===== src/rtl/quad_encoder_pkg.sv =====
// Shared constants for the quadrature encoder counter: register map, CTRL/STATUS
// bit positions, decode mode encodings and the byte-lane merge used by bus writes.
package quad_encoder_pkg;

  localparam logic [2:0] ADDR_ID       = 3'd0;
  localparam logic [2:0] ADDR_POSITION = 3'd1;
  localparam logic [2:0] ADDR_STATUS   = 3'd2;
  localparam logic [2:0] ADDR_CTRL     = 3'd3;
  localparam logic [2:0] ADDR_INDEX    = 3'd4;
  localparam logic [2:0] ADDR_VELOCITY = 3'd5;
  localparam logic [2:0] ADDR_PERIOD   = 3'd6;

  localparam int unsigned CTRL_EN       = 0;
  localparam int unsigned CTRL_ZCLR     = 1;
  localparam int unsigned CTRL_INV      = 2;
  localparam int unsigned CTRL_MODE_LSB = 4;

  localparam int unsigned ST_DIR     = 0;
  localparam int unsigned ST_INDEX   = 1;
  localparam int unsigned ST_ILLEGAL = 2;
  localparam int unsigned ST_WRAP    = 3;

  localparam logic [1:0] MODE_X1 = 2'b00;
  localparam logic [1:0] MODE_X2 = 2'b01;
  localparam logic [1:0] MODE_X4 = 2'b10;

  localparam logic [5:0] CTRL_RESET = 6'h21;
  // Bit 3 of CTRL is unimplemented and always reads 0.
  localparam logic [5:0] CTRL_WMASK = 6'h37;

  function automatic logic [31:0] be_merge(input logic [31:0] old_val,
                                           input logic [31:0] wdata,
                                           input logic [3:0]  be);
    logic [31:0] res;
    for (int i = 0; i < 4; i++) begin
      res[8*i +: 8] = be[i] ? wdata[8*i +: 8] : old_val[8*i +: 8];
    end
    return res;
  endfunction

endpackage


===== src/rtl/quad_encoder_counter_if.sv =====
// Avalon-MM slave bundle of the encoder counter (avs_ctrl).
//   master: drives writedata/byteenable/address/write/read, samples readdata/waitrequest
//   slave : the counter side
interface quad_encoder_counter_if;
  logic [31:0] writedata;
  logic [31:0] readdata;
  logic [3:0]  byteenable;
  logic [2:0]  address;
  logic        write;
  logic        read;
  logic        waitrequest;

  modport master (
    output writedata, byteenable, address, write, read,
    input  readdata, waitrequest
  );

  modport slave (
    input  writedata, byteenable, address, write, read,
    output readdata, waitrequest
  );
endinterface


===== src/rtl/encoder_input_filter.sv =====
// One-bit input conditioner for an asynchronous encoder pin: 2-FF synchroniser
// followed by a stable-count filter.
//   csi_MCLK_clk     system clock
//   rsi_MRST_reset_n asynchronous active-low reset
//   pin_i            raw asynchronous pin
//   level_o          filtered level; moves only after FILT_LEN consecutive equal samples
module encoder_input_filter #(
  parameter int unsigned FILT_LEN = 4
) (
  input  logic csi_MCLK_clk,
  input  logic rsi_MRST_reset_n,
  input  logic pin_i,
  output logic level_o
);

  logic       sync1_q, sync2_q, level_q;
  logic [3:0] cnt_q;

  always_ff @(posedge csi_MCLK_clk or negedge rsi_MRST_reset_n) begin
    if (!rsi_MRST_reset_n) begin
      sync1_q <= 1'b0;
      sync2_q <= 1'b0;
      level_q <= 1'b0;
      cnt_q   <= '0;
    end else begin
      sync1_q <= pin_i;
      sync2_q <= sync1_q;
      // cnt_q holds how many consecutive samples already disagreed with level_q
      if (sync2_q == level_q) begin
        cnt_q <= '0;
      end else if (cnt_q == 4'(FILT_LEN - 1)) begin
        level_q <= sync2_q;
        cnt_q   <= '0;
      end else begin
        cnt_q <= cnt_q + 4'd1;
      end
    end
  end

  assign level_o = level_q;

endmodule


===== src/rtl/quad_encoder_counter.sv =====
// Quadrature encoder counter with Avalon-MM slave.
//   csi_MCLK_clk     system clock (only clock)
//   rsi_MRST_reset_n asynchronous active-low reset
//   avs_ctrl         Avalon-MM slave: 8 word registers, readdata registered (1-cycle latency)
//   A, B, Z          asynchronous encoder channels and index
// Filtered A/B are decoded x1/x2/x4 into a CNT_W-bit position, with index capture,
// illegal/wrap detection and a windowed, saturating velocity measurement.
module quad_encoder_counter
  import quad_encoder_pkg::*;
#(
  parameter int unsigned CNT_W    = 32,
  parameter int unsigned FILT_LEN = 4,
  parameter int unsigned VEL_W    = 16,
  parameter logic [31:0] ID_VALUE = 32'hEA680013
) (
  input logic                   csi_MCLK_clk,
  input logic                   rsi_MRST_reset_n,
  quad_encoder_counter_if.slave avs_ctrl,
  input logic                   A,
  input logic                   B,
  input logic                   Z
);

  localparam int unsigned DW = VEL_W + 1;  // velocity accumulator width
  localparam logic [CNT_W-1:0] POS_MAX = {1'b0, {(CNT_W-1){1'b1}}};
  localparam logic [CNT_W-1:0] POS_MIN = {1'b1, {(CNT_W-1){1'b0}}};
  localparam logic [DW-1:0]    ACC_MAX = {1'b0, {VEL_W{1'b1}}};
  localparam logic [DW-1:0]    ACC_MIN = {1'b1, {VEL_W{1'b0}}};
  localparam logic [VEL_W-1:0] VEL_MAX = {1'b0, {(VEL_W-1){1'b1}}};
  localparam logic [VEL_W-1:0] VEL_MIN = {1'b1, {(VEL_W-1){1'b0}}};

  // ---------------- input conditioning ----------------
  logic a_f, b_f, z_f;
  logic a_p_q, b_p_q, z_p_q;

  encoder_input_filter #(.FILT_LEN(FILT_LEN)) u_filt_a (
    .csi_MCLK_clk    (csi_MCLK_clk),
    .rsi_MRST_reset_n(rsi_MRST_reset_n),
    .pin_i           (A),
    .level_o         (a_f)
  );

  encoder_input_filter #(.FILT_LEN(FILT_LEN)) u_filt_b (
    .csi_MCLK_clk    (csi_MCLK_clk),
    .rsi_MRST_reset_n(rsi_MRST_reset_n),
    .pin_i           (B),
    .level_o         (b_f)
  );

  encoder_input_filter #(.FILT_LEN(FILT_LEN)) u_filt_z (
    .csi_MCLK_clk    (csi_MCLK_clk),
    .rsi_MRST_reset_n(rsi_MRST_reset_n),
    .pin_i           (Z),
    .level_o         (z_f)
  );

  // ---------------- registers ----------------
  logic [CNT_W-1:0] pos_q, pos_d, idx_q;
  logic [5:0]       ctrl_q;
  logic             dir_q, index_seen_q, illegal_q, wrap_q;
  logic [31:0]      period_q, win_q, win_d;
  logic [DW-1:0]    delta_q, delta_d;
  logic [VEL_W-1:0] vel_q, vel_d;
  logic [31:0]      readdata_q;

  // ---------------- decoder ----------------
  logic [1:0] mode;
  logic       a_chg, b_chg, illegal_ev, idx_ev;
  logic       step_raw, fwd_raw, step_en, step_fwd;

  assign mode       = ctrl_q[CTRL_MODE_LSB +: 2];
  assign a_chg      = a_f ^ a_p_q;
  assign b_chg      = b_f ^ b_p_q;
  assign illegal_ev = a_chg & b_chg;
  assign idx_ev     = z_f & ~z_p_q;

  // Forward order is AB = 00 -> 10 -> 11 -> 01: an A edge is forward when A != B
  // afterwards, a B edge is forward when A == B afterwards.
  always_comb begin
    step_raw = 1'b0;
    fwd_raw  = 1'b0;
    if (!illegal_ev) begin
      case (mode)
        MODE_X1: begin
          step_raw = a_chg & a_f;
          fwd_raw  = ~b_f;
        end
        MODE_X2: begin
          step_raw = a_chg;
          fwd_raw  = a_f ^ b_f;
        end
        MODE_X4, 2'b11: begin
          step_raw = a_chg | b_chg;
          fwd_raw  = a_chg ? (a_f ^ b_f) : ~(a_f ^ b_f);
        end
      endcase
    end
  end

  assign step_en  = step_raw & ctrl_q[CTRL_EN];
  assign step_fwd = fwd_raw ^ ctrl_q[CTRL_INV];

  // ---------------- bus decode ----------------
  logic        wr_pos, wr_status, wr_ctrl, wr_period;
  logic [31:0] rd_cur, wr_merged, status_w;
  logic [3:0]  st_clr;
  logic        unused_read;

  assign unused_read = avs_ctrl.read;
  assign wr_pos      = avs_ctrl.write && (avs_ctrl.address == ADDR_POSITION);
  assign wr_status   = avs_ctrl.write && (avs_ctrl.address == ADDR_STATUS);
  assign wr_ctrl     = avs_ctrl.write && (avs_ctrl.address == ADDR_CTRL);
  assign wr_period   = avs_ctrl.write && (avs_ctrl.address == ADDR_PERIOD);
  // Partial writes keep the unselected bytes of the current register value.
  assign wr_merged   = be_merge(rd_cur, avs_ctrl.writedata, avs_ctrl.byteenable);
  assign st_clr      = {4{wr_status & avs_ctrl.byteenable[0]}} & avs_ctrl.writedata[3:0];

  always_comb begin
    status_w             = '0;
    status_w[ST_DIR]     = dir_q;
    status_w[ST_INDEX]   = index_seen_q;
    status_w[ST_ILLEGAL] = illegal_q;
    status_w[ST_WRAP]    = wrap_q;
  end

  always_comb begin
    case (avs_ctrl.address)
      ADDR_ID:       rd_cur = ID_VALUE;
      ADDR_POSITION: rd_cur = 32'($signed(pos_q));
      ADDR_STATUS:   rd_cur = status_w;
      ADDR_CTRL:     rd_cur = {26'd0, ctrl_q};
      ADDR_INDEX:    rd_cur = 32'($signed(idx_q));
      ADDR_VELOCITY: rd_cur = 32'($signed(vel_q));
      ADDR_PERIOD:   rd_cur = period_q;
      default:       rd_cur = '0;
    endcase
  end

  // ---------------- position ----------------
  logic pos_zclr, pos_step, wrap_ev;

  assign pos_zclr = idx_ev & ctrl_q[CTRL_ZCLR];
  assign pos_step = step_en & ~wr_pos & ~pos_zclr;
  assign wrap_ev  = pos_step & (step_fwd ? (pos_q == POS_MAX) : (pos_q == POS_MIN));

  // Bus write beats zero-on-index, which beats the decoder step.
  always_comb begin
    pos_d = pos_q;
    if (wr_pos) begin
      pos_d = wr_merged[CNT_W-1:0];
    end else if (pos_zclr) begin
      pos_d = '0;
    end else if (step_en) begin
      pos_d = step_fwd ? pos_q + CNT_W'(1) : pos_q - CNT_W'(1);
    end
  end

  // ---------------- velocity ----------------
  logic [DW-1:0] step_inc, acc_sat;
  logic [DW:0]   acc;
  logic [VEL_W-1:0] delta_sat;

  assign step_inc = !step_en ? '0 : (step_fwd ? DW'(1) : '1);
  assign acc      = {delta_q[DW-1], delta_q} + {step_inc[DW-1], step_inc};
  // The accumulator itself saturates so long windows cannot wrap its sign.
  assign acc_sat  = (acc[DW] != acc[DW-1]) ? (acc[DW] ? ACC_MIN : ACC_MAX) : acc[DW-1:0];
  assign delta_sat = (delta_q[DW-1] != delta_q[VEL_W-1]) ?
                     (delta_q[DW-1] ? VEL_MIN : VEL_MAX) : delta_q[VEL_W-1:0];

  always_comb begin
    win_d   = win_q;
    delta_d = delta_q;
    vel_d   = vel_q;
    if (wr_period) begin
      win_d   = '0;
      delta_d = '0;
    end else if (period_q == 32'd0) begin
      win_d   = '0;
      delta_d = '0;
      vel_d   = '0;
    end else if (win_q == period_q - 32'd1) begin
      win_d   = '0;
      vel_d   = delta_sat;
      delta_d = step_inc;
    end else begin
      win_d   = win_q + 32'd1;
      delta_d = acc_sat;
    end
  end

  // ---------------- state ----------------
  always_ff @(posedge csi_MCLK_clk or negedge rsi_MRST_reset_n) begin
    if (!rsi_MRST_reset_n) begin
      a_p_q        <= 1'b0;
      b_p_q        <= 1'b0;
      z_p_q        <= 1'b0;
      pos_q        <= '0;
      idx_q        <= '0;
      ctrl_q       <= CTRL_RESET;
      dir_q        <= 1'b0;
      index_seen_q <= 1'b0;
      illegal_q    <= 1'b0;
      wrap_q       <= 1'b0;
      period_q     <= '0;
      win_q        <= '0;
      delta_q      <= '0;
      vel_q        <= '0;
      readdata_q   <= '0;
    end else begin
      a_p_q      <= a_f;
      b_p_q      <= b_f;
      z_p_q      <= z_f;
      pos_q      <= pos_d;
      win_q      <= win_d;
      delta_q    <= delta_d;
      vel_q      <= vel_d;
      readdata_q <= rd_cur;
      if (idx_ev) idx_q <= pos_q;
      if (step_en) dir_q <= step_fwd;
      // Hardware set wins over a coincident write-1-to-clear.
      index_seen_q <= idx_ev | (index_seen_q & ~st_clr[ST_INDEX]);
      illegal_q    <= illegal_ev | (illegal_q & ~st_clr[ST_ILLEGAL]);
      wrap_q       <= wrap_ev | (wrap_q & ~st_clr[ST_WRAP]);
      if (wr_ctrl) ctrl_q <= wr_merged[5:0] & CTRL_WMASK;
      if (wr_period) period_q <= wr_merged;
    end
  end

  assign avs_ctrl.readdata    = readdata_q;
  assign avs_ctrl.waitrequest = 1'b0;

endmodule

===== src/flat_wrapper.sv =====
// flat-port wrapper written by rule: the top's interface ports become plain ports
module quad_encoder_counter_flat import quad_encoder_pkg::*;
#(
  parameter int unsigned CNT_W    = 32,
  parameter int unsigned FILT_LEN = 4,
  parameter int unsigned VEL_W    = 16,
  parameter logic [31:0] ID_VALUE = 32'hEA680013
)
  (csi_MCLK_clk, rsi_MRST_reset_n, A, B, Z, avs_ctrl_writedata, avs_ctrl_byteenable, avs_ctrl_address, avs_ctrl_write, avs_ctrl_read, avs_ctrl_readdata, avs_ctrl_waitrequest);
  quad_encoder_counter_if avs_ctrl_i ();
  input logic csi_MCLK_clk;
  input logic rsi_MRST_reset_n;
  input logic A;
  input logic B;
  input logic Z;
  input wire logic [$bits(avs_ctrl_i.writedata)-1:0] avs_ctrl_writedata;
  input wire logic [$bits(avs_ctrl_i.byteenable)-1:0] avs_ctrl_byteenable;
  input wire logic [$bits(avs_ctrl_i.address)-1:0] avs_ctrl_address;
  input wire logic [$bits(avs_ctrl_i.write)-1:0] avs_ctrl_write;
  input wire logic [$bits(avs_ctrl_i.read)-1:0] avs_ctrl_read;
  output wire logic [$bits(avs_ctrl_i.readdata)-1:0] avs_ctrl_readdata;
  output wire logic [$bits(avs_ctrl_i.waitrequest)-1:0] avs_ctrl_waitrequest;
  assign avs_ctrl_i.writedata = avs_ctrl_writedata;
  assign avs_ctrl_i.byteenable = avs_ctrl_byteenable;
  assign avs_ctrl_i.address = avs_ctrl_address;
  assign avs_ctrl_i.write = avs_ctrl_write;
  assign avs_ctrl_i.read = avs_ctrl_read;
  assign avs_ctrl_readdata = avs_ctrl_i.readdata;
  assign avs_ctrl_waitrequest = avs_ctrl_i.waitrequest;
  quad_encoder_counter #(.CNT_W(CNT_W), .FILT_LEN(FILT_LEN), .VEL_W(VEL_W), .ID_VALUE(ID_VALUE)) u_core (.csi_MCLK_clk(csi_MCLK_clk), .rsi_MRST_reset_n(rsi_MRST_reset_n), .avs_ctrl(avs_ctrl_i), .A(A), .B(B), .Z(Z));
endmodule

===== config.mk =====
export PLATFORM = ihp-sg13g2
export DESIGN_NAME = quad_encoder_counter_flat
export DESIGN_NICKNAME = d
export VERILOG_FILES = /design/src/rtl/quad_encoder_pkg.sv /design/src/rtl/quad_encoder_counter_if.sv /design/src/rtl/encoder_input_filter.sv /design/src/rtl/quad_encoder_counter.sv /design/src/flat_wrapper.sv
export SDC_FILE = /design/constraint.sdc
export NUM_CORES = 1
export LEC_CHECK = 0
export BUFFER_PORTS_ARGS = -buffer_cell sg13g2_buf_1
export CELL_PAD_IN_SITES_DETAIL_PLACEMENT = 0
export CELL_PAD_IN_SITES_GLOBAL_PLACEMENT = 2
export CORE_MARGIN = 18
export CORE_UTILIZATION = 37
export CTS_CLUSTER_SIZE = 7
export DETAILED_ROUTE_END_ITERATION = 8
export GPL_ROUTABILITY_DRIVEN = 0
export MAX_ROUTING_LAYER = Metal4
export PLACE_DENSITY_LB_ADDON = 0.1
export SYNTH_ARGS = -nofsm -noshare
export SYNTH_HDL_FRONTEND = slang
export SYNTH_HIERARCHICAL = 1
export SYNTH_SLANG_ARGS = --single-unit

===== constraint.sdc =====
create_clock -name csi_MCLK_clk -period 1.8 [get_ports csi_MCLK_clk]
set_input_delay 0.09 -clock csi_MCLK_clk [delete_from_list [all_inputs] [get_ports csi_MCLK_clk]]
set_output_delay 0.09 -clock csi_MCLK_clk [all_outputs]
set_load 0.005 [all_outputs]

* After elaboration in Yosys (flattened, before gate mapping)
Cells that the tools add are included.
** Word-level totals
- Flip-flop bits (word level) :: 226
- Output and inout port bits :: 33
** Cells by class
- Reduce and logical (&&, ||, !) cells :: 14
- Add/sub/neg operators :: 8
- Bitwise gates (word level) :: 33
- Equal/unequal tests :: 20
- Muxes and demuxes :: 35
** Operators with widths (number)
- $mux 32 :: 7
- $pmux 32 s7 :: 1
- $mux 17 :: 7
- $add 32x1->32 const B :: 2
- $mux 16 :: 4
- $sub 32x1->32 const B :: 2
- $eq 32x31->1 const B :: 1
- $eq 32x32->1 :: 1
- $eq 32x32->1 const B :: 1
- $logic_not 32->1 :: 1
- $mux 8 :: 4
- $mux 4 :: 6
- $add 17x17->18 :: 1
- $add 4x1->4 const B :: 3
- $and 1x1->1 :: 12
- $eq 4x2->1 const B :: 3
- $not 1->1 :: 12
- $eq 3x3->1 const B :: 3
- $reduce_and 2->1 :: 4
- $eq 3x2->1 const B :: 2
- $pmux 1 s3 :: 2
- $and 4x4->4 :: 1
- $eq 2x2->1 const B :: 2
- $logic_and 1x1->1 :: 4
- other kinds (12) :: 24

* Depth between registers and ports, before layout
Gate-level depths: netlist of the first run.
- Word-level depth :: 14
- Gate-level depth with buffers :: 14
- Mapped depth without buffers :: 8

* Hierarchy
Netlist of the first run, hierarchy kept.
** Modules (own cells, without submodules)
- quad_encoder_counter :: cells an instance 1741, area an instance 25502.5 µm², times used 1
- encoder_input_filter :: cells an instance 21, area an instance 495.3 µm², times used 3

* Worst setup path before layout of the first run
OpenSTA, ideal clock, no wires.
- Path kind :: reg-to-reg
- Start point :: register u_core.period_q[12]
- End point :: register u_core.delta_q[15]
- Path slack :: -0.056 ns
- Arrival :: 1.728 ns
- Stages on the path, launching flop included :: 14
- Period minus slack after synthesis :: 1.856 ns
- Library setup time :: 0.127 ns
- Buffers on the path :: 5
- Cell sequence :: dfrbpq_1 buf_8 nor4_2 nand4_1 buf_4 nor4_2 mux2_2 a21oi_2 nand4_1 buf_4 o21ai_1 buf_4 buf_8 a21oi_1
** Between the ends
- Cells in the longest elaborated chain, start to end :: 5
- Elaborated cells between the ends (all ways) :: 6
** RTL lines
- from (decl) :: RTL line quad_encoder_counter.sv:61 : logic [31:0] period_q, win_q, win_d;
- from (signal assigned) :: RTL line quad_encoder_counter.sv:225 : if (wr_period) period_q <= wr_merged;
- $sub 32x1->32 :: RTL line quad_encoder_counter.sv:181 : end else if (win_q == period_q - 32'd1) begin
- $eq 32x32->1 :: RTL line quad_encoder_counter.sv:181
- $mux 17 :: RTL line quad_encoder_counter.sv:181
- $mux 17 (*) :: RTL line quad_encoder_counter.sv:177 : end else if (period_q == 32'd0) begin
- $mux 17 (*) :: RTL line quad_encoder_counter.sv:174 : if (wr_period) begin
- net u_core.delta_d[15] :: RTL line quad_encoder_counter.sv:62 : logic [DW-1:0] delta_q, delta_d;
- to (signal assigned) :: RTL line quad_encoder_counter.sv:215 : delta_q <= delta_d;
- to (decl) :: RTL line quad_encoder_counter.sv:62
The timed path passes the listed nets; every way through them passes the cells marked *.
A chain may end at the register's enable or synchronous reset.

* Worst setup path after layout of the first run
- Start point :: register u_core.period_q[2]
- End point :: register u_core.delta_q[7]
The elaborated chain is that of the path after synthesis.

==> out/qor.csv, run 1 <==
stage,metric,value,unit
status,status,finished with violations,
status,failed_checks,setup timing,
power_and_ir_drop,intPower,16.0,mW
cells_and_area,seq_area,11100,um^2
detailed_routing,routed_wl,70500,um
setup_path,required,2.00,ns
cells_and_area,stdcell_area,32300,um^2
power_and_ir_drop,clkPwrFrac,0.235,
detailed_routing,drt-pass1-iter-count,5,
setup_path,cp_cell_sequence,nor4_2 -> buf_2 -> nand4_1 -> buf_2 -> nor4_2 -> mux2_2 -> a21oi_2 -> nand4_1 -> buf_4 -> buf_16 -> o21ai_1 -> buf_2 -> a21oi_1,
timing,rsz0062_at_grt,yes,
setup_path,crit_buf_inv,5,
logic_synthesis,synth.distinct_cells,36,
placement,dp_hpwl,57300,um
setup_path,worst-setup-path-type,flip-flop to flip-flop,
power_and_ir_drop,ir_worst_vdd,25.4,mV
timing,tightest_slew,0.385,ns
power_and_ir_drop,p_comb_frac,0.360,
die,die_h,306,um
setup_path,cp-start-kind,flip-flop,
cells_and_area,nFillCells,4423,
power_and_ir_drop,finalPower,22.9,mW
cells_and_area,drive_gt1_frac,0.138,
logic_synthesis,synth_warnings,7,
timing,skew,0.0137,ns
setup_path,crit_family,simple AND/OR/NAND/NOR gates,
power_and_ir_drop,power_density,709,nW/um^2
logic_synthesis,syn_inst,1804,
logic_synthesis,syn_area_per_cell,15.0,um^2
clocking,clock_sinks,226,
timing,period_share,1.20,
detailed_routing,vias_per_cell,6.53,
die,design.die.area,93700,um^2
min_path,hp-class,input pin to flip-flop,
detailed_routing,drtAntennaViolNets,0,
clocking,htreeDepth,3,
detailed_routing,via_count,13800,
cells_and_area,synthToLayoutAreaGrowth,19.6,%
global_route,grtUsageTotal,0.135,
global_route,grt_pass1_vias,14200,
timing,fmax,463,MHz
power_and_ir_drop,net-switching-power,6.88,mW
logic_synthesis,synth-main-ff-cell,dfrbpq_1,
detailed_routing,drt-initial-drc-count,720,
clocking,clk_latency,0.33,ns
die,die_w,306,um
setup_path,cp_common_cell,buf_2,
clocking,cts-buffers-inserted,42,
timing,drv_fanout,0,
logic_synthesis,synth_top_area_share,0.410,
timing,fin_ws,-0.359,ns
clocking,cts_tree,built,
global_route,antenna_found_initial,0,
die,tap_cells,0,
timing,finalSetupViolations,69,
power_and_ir_drop,p_leak,2700,nW
global_route,gr-total-overflow,0,
logic_synthesis,yosys-top-cells-area,"dfrbpq_1 41%, mux2_1 6.1%, o21ai_1 4.9%",
logic_synthesis,synth.cell_area,27000,um^2
logic_synthesis,synth_fp_nets,1850,
detailed_routing,remaining_drc_errors,0,
global_route,grt_pass1_wl,105000,um
setup_path,cpPeakStageDelay,0.23,ns
power_and_ir_drop,swShare,0.300,
die,io_pins,79,
cells_and_area,multi_input_area,13700,um^2
die,core-area,72400,um^2
global_route,grt_max_degree,9,
die,core.rowCount,71,
logic_synthesis,ys_ff_latch,226,
clocking,cts_buffer_depth,3,
clocking,clk_pin_slew,0.02,ns
power_and_ir_drop,seq_power_share,0.405,
timing,maxSlewViolCount,0,
detailed_routing,drt-wirelength-per-cell,33.3,um
placement,io_buffers,76,
job,drv_cap,0,
timing,hold_violations,0,
setup_path,worst_setup_path_end_kind,flip-flop,
setup_path,cp_max_fo,8,
die,start_util,0.373,
timing,maxSlewHeadroom,0.847,
clocking,root_buffer,buf_8,
setup_path,slowest_stage,mux2_2,
cells_and_area,fin_nets,2156,
setup_path,arrival,2.36,ns
logic_synthesis,yosys.area.top_type,dfrbpq_1,
timing,layout_min_cycle_time,2.16,ns
placement,place_area,29000,um^2
logic_synthesis,synth.yosys.seq_area_share,0.410,
layout make-up:
| cell class | instances | share of cell area |
|---|---|---|
| multi-input cells | 1257 | 0.424 |
| flip-flops and latches | 226 | 0.343 |
| repair buffers | 510 | 0.156 |
| clock buffers | 50 | 0.0642 |
| inverters | 72 | 0.0121 |
| tie cells | 1 | 0.000225 |
| diodes | 1 | 0.000169 |
power by group through the flow:
stage / clock network (mW) / registers (mW) / logic, mW
final: 5.38 / 9.27 / 8.24
after global routing: 5.65 / 9.40 / 9.01
after CTS: 5.43 / 9.27 / 7.73
after detailed placement: 0 / 9.31 / 7.19
after global placement: 0 / 9.29 / 7.15
after floorplan: 0 / 8.79 / 4.89
tightest hold or removal path: stages:
cell	delay [ns]
buf_1	0.08
nand2_1	0.06
nand2_1	0.05
o21ai_1	0.05
routing by layer:
metal   up-vias  routed length, um  global-route usage
Metal4        0               1840            0.000910
Metal5        -                  0                   -
Metal1     7047                  -                   -
Metal2     6471              34900               0.227
Metal3      298              33700               0.169
final timing paths:
kind | start | endpoint | slack (ns) | cells past startpoint
min reg2reg | u_core/u_filt_b/sync1_q | u_core/u_filt_b/sync2_q | 0.19 | 0
min in group asynchronous | rsi_MRST_reset_n | u_core/pos_q[27] | 0.28 | 1
max reg2reg | u_core/period_q[2] | u_core/delta_q[7] | -0.36 | 13
max | u_core/period_q[2] | u_core/delta_q[7] | -0.36 | 13
max in group asynchronous | rsi_MRST_reset_n | u_core/delta_q[2] | 1.04 | 4
min | avs_ctrl_writedata[2] | u_core/illegal_q | 0.05 | 4
logic make-up after synthesis:
group                     share of synthesized area
xor gates and xnor gates                     0.0425
DFF                                           0.410
and+or+nand+nor                               0.253
buffers and inverters                        0.0990
AOI/OAI and AO/OA                             0.134
other                                      0.000269
muxes                                        0.0612
layout by cell type (no fill, tap or decap), drive strengths merged, types with 41 or more instances in the layout:
cell	n
xnor2	49
nand2	171
nand3	99
inv	72
nor2	113
a22oi	67
nor4	54
and2	41
nand4	58
a21oi	81
o21ai	145
buf	556
dfrbpq	226
mux2	91
nor3	47
through the flow:
step	cells	setup WS [ns]	setup TNS, ns	utilization	hold WS, ns
global placement	2037	-0.488	-29.56	0.401	0.176
global route	2116	-0.523	-34.51	0.446	0.0278
finish	2117	-0.359	-20.45	0.446	0.0484
floorplan	1804	-0.00536	-0.0396	-	0.122
detailed placement	2037	-0.505	-30.17	0.401	0.175
CTS	2104	-0.394	-23.32	0.440	0.0194
synth_stat cells (24+ instances only):
master    instances
nor3_1           42
o21ai_1         145
and3_1           24
nand3_1          99
a22oi_1          67
dfrbpq_1        226
inv_1            72
buf_2            47
buf_4            25
a21o_1           37
nand2b_1         33
nand2_1         168
a221oi_1         24
mux2_1           90
buf_1           163
nor4_1           44
a21oi_1          79
xnor2_1          49
xor2_1           30
and2_1           41
nand4_1          58
nor2_1          113
sequential cells by signal (all words and copies together), names as in the netlist, 5 cells and up:
register and flops:
u_core/period_q 32, u_core/idx_q 32, u_core/avs_ctrl.readdata 32, u_core/delta_q 17
u_core/win_q 32, u_core/pos_q 32, u_core/vel_q 16, u_core/ctrl_q 5
repair_timing:
item | CTS | global route
resized for setup | 89 | 40
endpoints found under the hold margin | 4 | 0
setup endpoints to repair | 88 | 96
setup buffers | 14 | 12
pin swaps | 86 | 54
hold buffers | 4 | 0
Note: power is estimated with default switching activity, not from simulation.
==> run 2: changes to the inputs <==
--- a/config.mk
+++ b/config.mk
@@ -15,6 +15,7 @@
 export GPL_ROUTABILITY_DRIVEN = 0
 export MAX_ROUTING_LAYER = Metal4
 export PLACE_DENSITY_LB_ADDON = 0.1
+export RECOVER_POWER = 25
 export SYNTH_ARGS = -nofsm -noshare
 export SYNTH_HDL_FRONTEND = slang
 export SYNTH_HIERARCHICAL = 1
==> out/qor.csv, run 2 (synthesized netlist as in run 1, its figures left out) <==
stage,metric,value,unit,change
detailed_routing,remaining_drc_errors,0,,unchanged
timing,drv_fanout,0,,unchanged
setup_path,required,2.01,ns,about the same
detailed_routing,via_count,13800,,-0.12%
detailed_routing,dr_wl_metal4,1790,um,-2.9%
status,status,finished with violations,,
die,die_w,306,um,unchanged
power_and_ir_drop,clkPwrFrac,0.235,,about the same
power_and_ir_drop,ir_worst_vdd,28.6,mV,+13%
clocking,clk_pin_slew,0.02,ns,about the same
clocking,clock_sinks,226,,unchanged
placement,place_area,29000,um^2,unchanged
die,design.die.area,93700,um^2,unchanged
power_and_ir_drop,swShare,0.300,,about the same
timing,fmax,463,MHz,about the same
clocking,cts-buffers-inserted,42,,unchanged
detailed_routing,drtAntennaViolNets,0,,unchanged
clocking,cts_buffer_depth,3,,unchanged
setup_path,worst-setup-path-type,flip-flop to flip-flop,,
power_and_ir_drop,finalPower,22.9,mW,-0.14%
setup_path,worst_setup_path_end_kind,flip-flop,,
status,failed_checks,setup timing,,
die,start_util,0.373,,unchanged
detailed_routing,drt-initial-drc-count,702,,-2.5%
setup_path,cp_cell_sequence,nor4_2 -> buf_2 -> nand4_1 -> buf_2 -> nor4_2 -> mux2_2 -> a21oi_2 -> nand4_1 -> buf_4 -> buf_16 -> o21ai_1 -> buf_2 -> a21oi_1,,
detailed_routing,wl_metal2,34900,um,about the same
timing,fin_ws,-0.361,ns,-0.00193 ns
power_and_ir_drop,p_leak,2700,nW,+0.16%
timing,period_share,1.20,,about the same
job,drv_cap,0,,unchanged
setup_path,cp_max_fo,8,,unchanged
setup_path,arrival,2.37,ns,about the same
placement,dp_hpwl,57300,um,unchanged
timing,layout_min_cycle_time,2.16,ns,+0.00193 ns
cells_and_area,drive_gt1_frac,0.132,,-0.00614
die,io_pins,79,,unchanged
timing,tightest_slew,0.348,ns,-0.0364 ns
global_route,grt_pass1_vias,14200,,unchanged
timing,finalSetupViolations,71,,+2.9%
global_route,gr-total-overflow,0,,unchanged
detailed_routing,dr_wl_metal3,33700,um,about the same
timing,maxSlewHeadroom,0.861,,+0.0145
cells_and_area,layout_commonest_cell,buf_1,,
timing,maxSlewViolCount,0,,unchanged
die,core-area,72400,um^2,unchanged
power_and_ir_drop,net-switching-power,6.86,mW,-0.22%
placement,io_buffers,76,,unchanged
clocking,root_buffer,buf_8,,
power_and_ir_drop,seq_power_share,0.405,,about the same
global_route,grt_pass1_wl,105000,um,unchanged
global_route,antenna_found_initial,0,,unchanged
cells_and_area,nFillCells,4429,,+0.14%
power_and_ir_drop,intPower,16.0,mW,about the same
detailed_routing,drt-pass1-iter-count,5,,unchanged
detailed_routing,routed_wl,70400,um,about the same
die,core.rowCount,71,,unchanged
die,die_h,306,um,unchanged
cells_and_area,fin_nets,2156,,unchanged
power_and_ir_drop,power_density,711,nW/um^2,+0.23%
cells_and_area,synthToLayoutAreaGrowth,19.1,%,
detailed_routing,vias_per_cell,6.52,,-0.12%
setup_path,cpPeakStageDelay,0.23,ns,about the same
power_and_ir_drop,p_comb_frac,0.360,,about the same
clocking,clk_latency,0.33,ns,about the same
die,tap_cells,0,,unchanged
clocking,cts_tree,built,,
setup_path,slowest_stage,mux2_2,,
setup_path,cp_common_cell,buf_2,,
setup_path,cp-start-kind,flip-flop,,
cells_and_area,final_cell_mix,"383 x buf_1, 222 x dfrbpq_1, 164 x nand2_1, 145 x o21ai_1, 99 x nand3_1",,
clocking,htreeDepth,3,,unchanged
min_path,hp-class,input pin to flip-flop,,
timing,rsz0062_at_grt,yes,,
timing,skew,0.0141,ns,+0.000345 ns
cells_and_area,stdcell_area,32200,um^2,-0.37%
global_route,grtUsageTotal,0.135,,unchanged
timing,hold_violations,0,,unchanged
detailed_routing,drt-wirelength-per-cell,33.3,um,about the same
global_route,grt_max_degree,9,,unchanged
## run 2: cell types whose count changed in the layout (fill, tap and decap cells not counted)
cell   change
buf_4      -4
buf_1     +13
buf_2      -4
buf_8      -5
## run 2: power by group through the flow
stage	registers [mW]	logic [mW]	clock network (mW)
after floorplan	8.79	4.89	0
after global placement	9.29	7.15	0
after detailed placement	9.31	7.19	0
after CTS	9.27	7.73	5.43
after global routing	9.40	8.99	5.65
final	9.26	8.22	5.37
## run 2: worst paths after layout
kind	start	end	slack (ns)	cells past startpoint
max in group asynchronous	rsi_MRST_reset_n	u_core/u_filt_b/sync2_q	0.78	4
worst max-delay path	u_core/period_q[2]	u_core/delta_q[7]	-0.36	13
worst max register to register	u_core/period_q[2]	u_core/delta_q[7]	-0.36	13
min in group asynchronous	rsi_MRST_reset_n	u_core/pos_q[27]	0.24	1
worst min register to register	u_core/u_filt_b/sync1_q	u_core/u_filt_b/sync2_q	0.19	0
worst min-delay path	avs_ctrl_writedata[2]	u_core/illegal_q	0.05	4
## run 2: timing repair
action                     CTS  global route
hold endpoints to repair     4             0
setup buffers               14            12
hold buffers                 4             0
setup endpoints to repair   88            96
gates resized for setup     89            40
pin swaps                   86            54
## run 2: worst max-delay path: cells and delay by family (launching register included)
family                 cells  cell delay (ns)
AO/OA/AOI/OAI              3             0.26
buffers and inverters      5             0.66
flip-flops                 1             0.18
multiplexers               1             0.23
AND/OR/NAND/NOR            4             0.70
## run 2: stage by stage
| step | util | hold WS [ns] | std cells | setup TNS [ns] | worst slack, ns |
|---|---|---|---|---|---|
| global placement | 0.401 | 0.176 | 2037 | -29.56 | -0.488 |
| floorplan | - | 0.122 | 1804 | -0.0396 | -0.00536 |
| detailed placement | 0.401 | 0.175 | 2037 | -30.17 | -0.505 |
| finish | 0.444 | 0.0487 | 2117 | -20.70 | -0.361 |
| global route | 0.444 | 0.0278 | 2116 | -35.33 | -0.523 |
| CTS | 0.440 | 0.0194 | 2104 | -23.32 | -0.394 |
## run 2: routing by layer
layer / share of wire / GRT usage / up-vias
Metal5: 0 / - / -
Metal4: 0.025 / 0.000910 / 0
Metal3: 0.48 / 0.169 / 274
Metal2: 0.50 / 0.227 / 6478
Metal1: - / - / 7047
## run 2: area by class of cell
| cell class | count | area [um^2] | share of cell area |
|---|---|---|---|
| multi-input combinational | 1257 | 13700 | 0.425 |
| antenna | 1 | 5.44 | 0.000169 |
| sequential | 226 | 11100 | 0.345 |
| timing repair buffer | 510 | 4920 | 0.153 |
| inverter | 72 | 392 | 0.0122 |
| clock buffer | 50 | 2070 | 0.0644 |
| tie | 1 | 7.26 | 0.000226 |
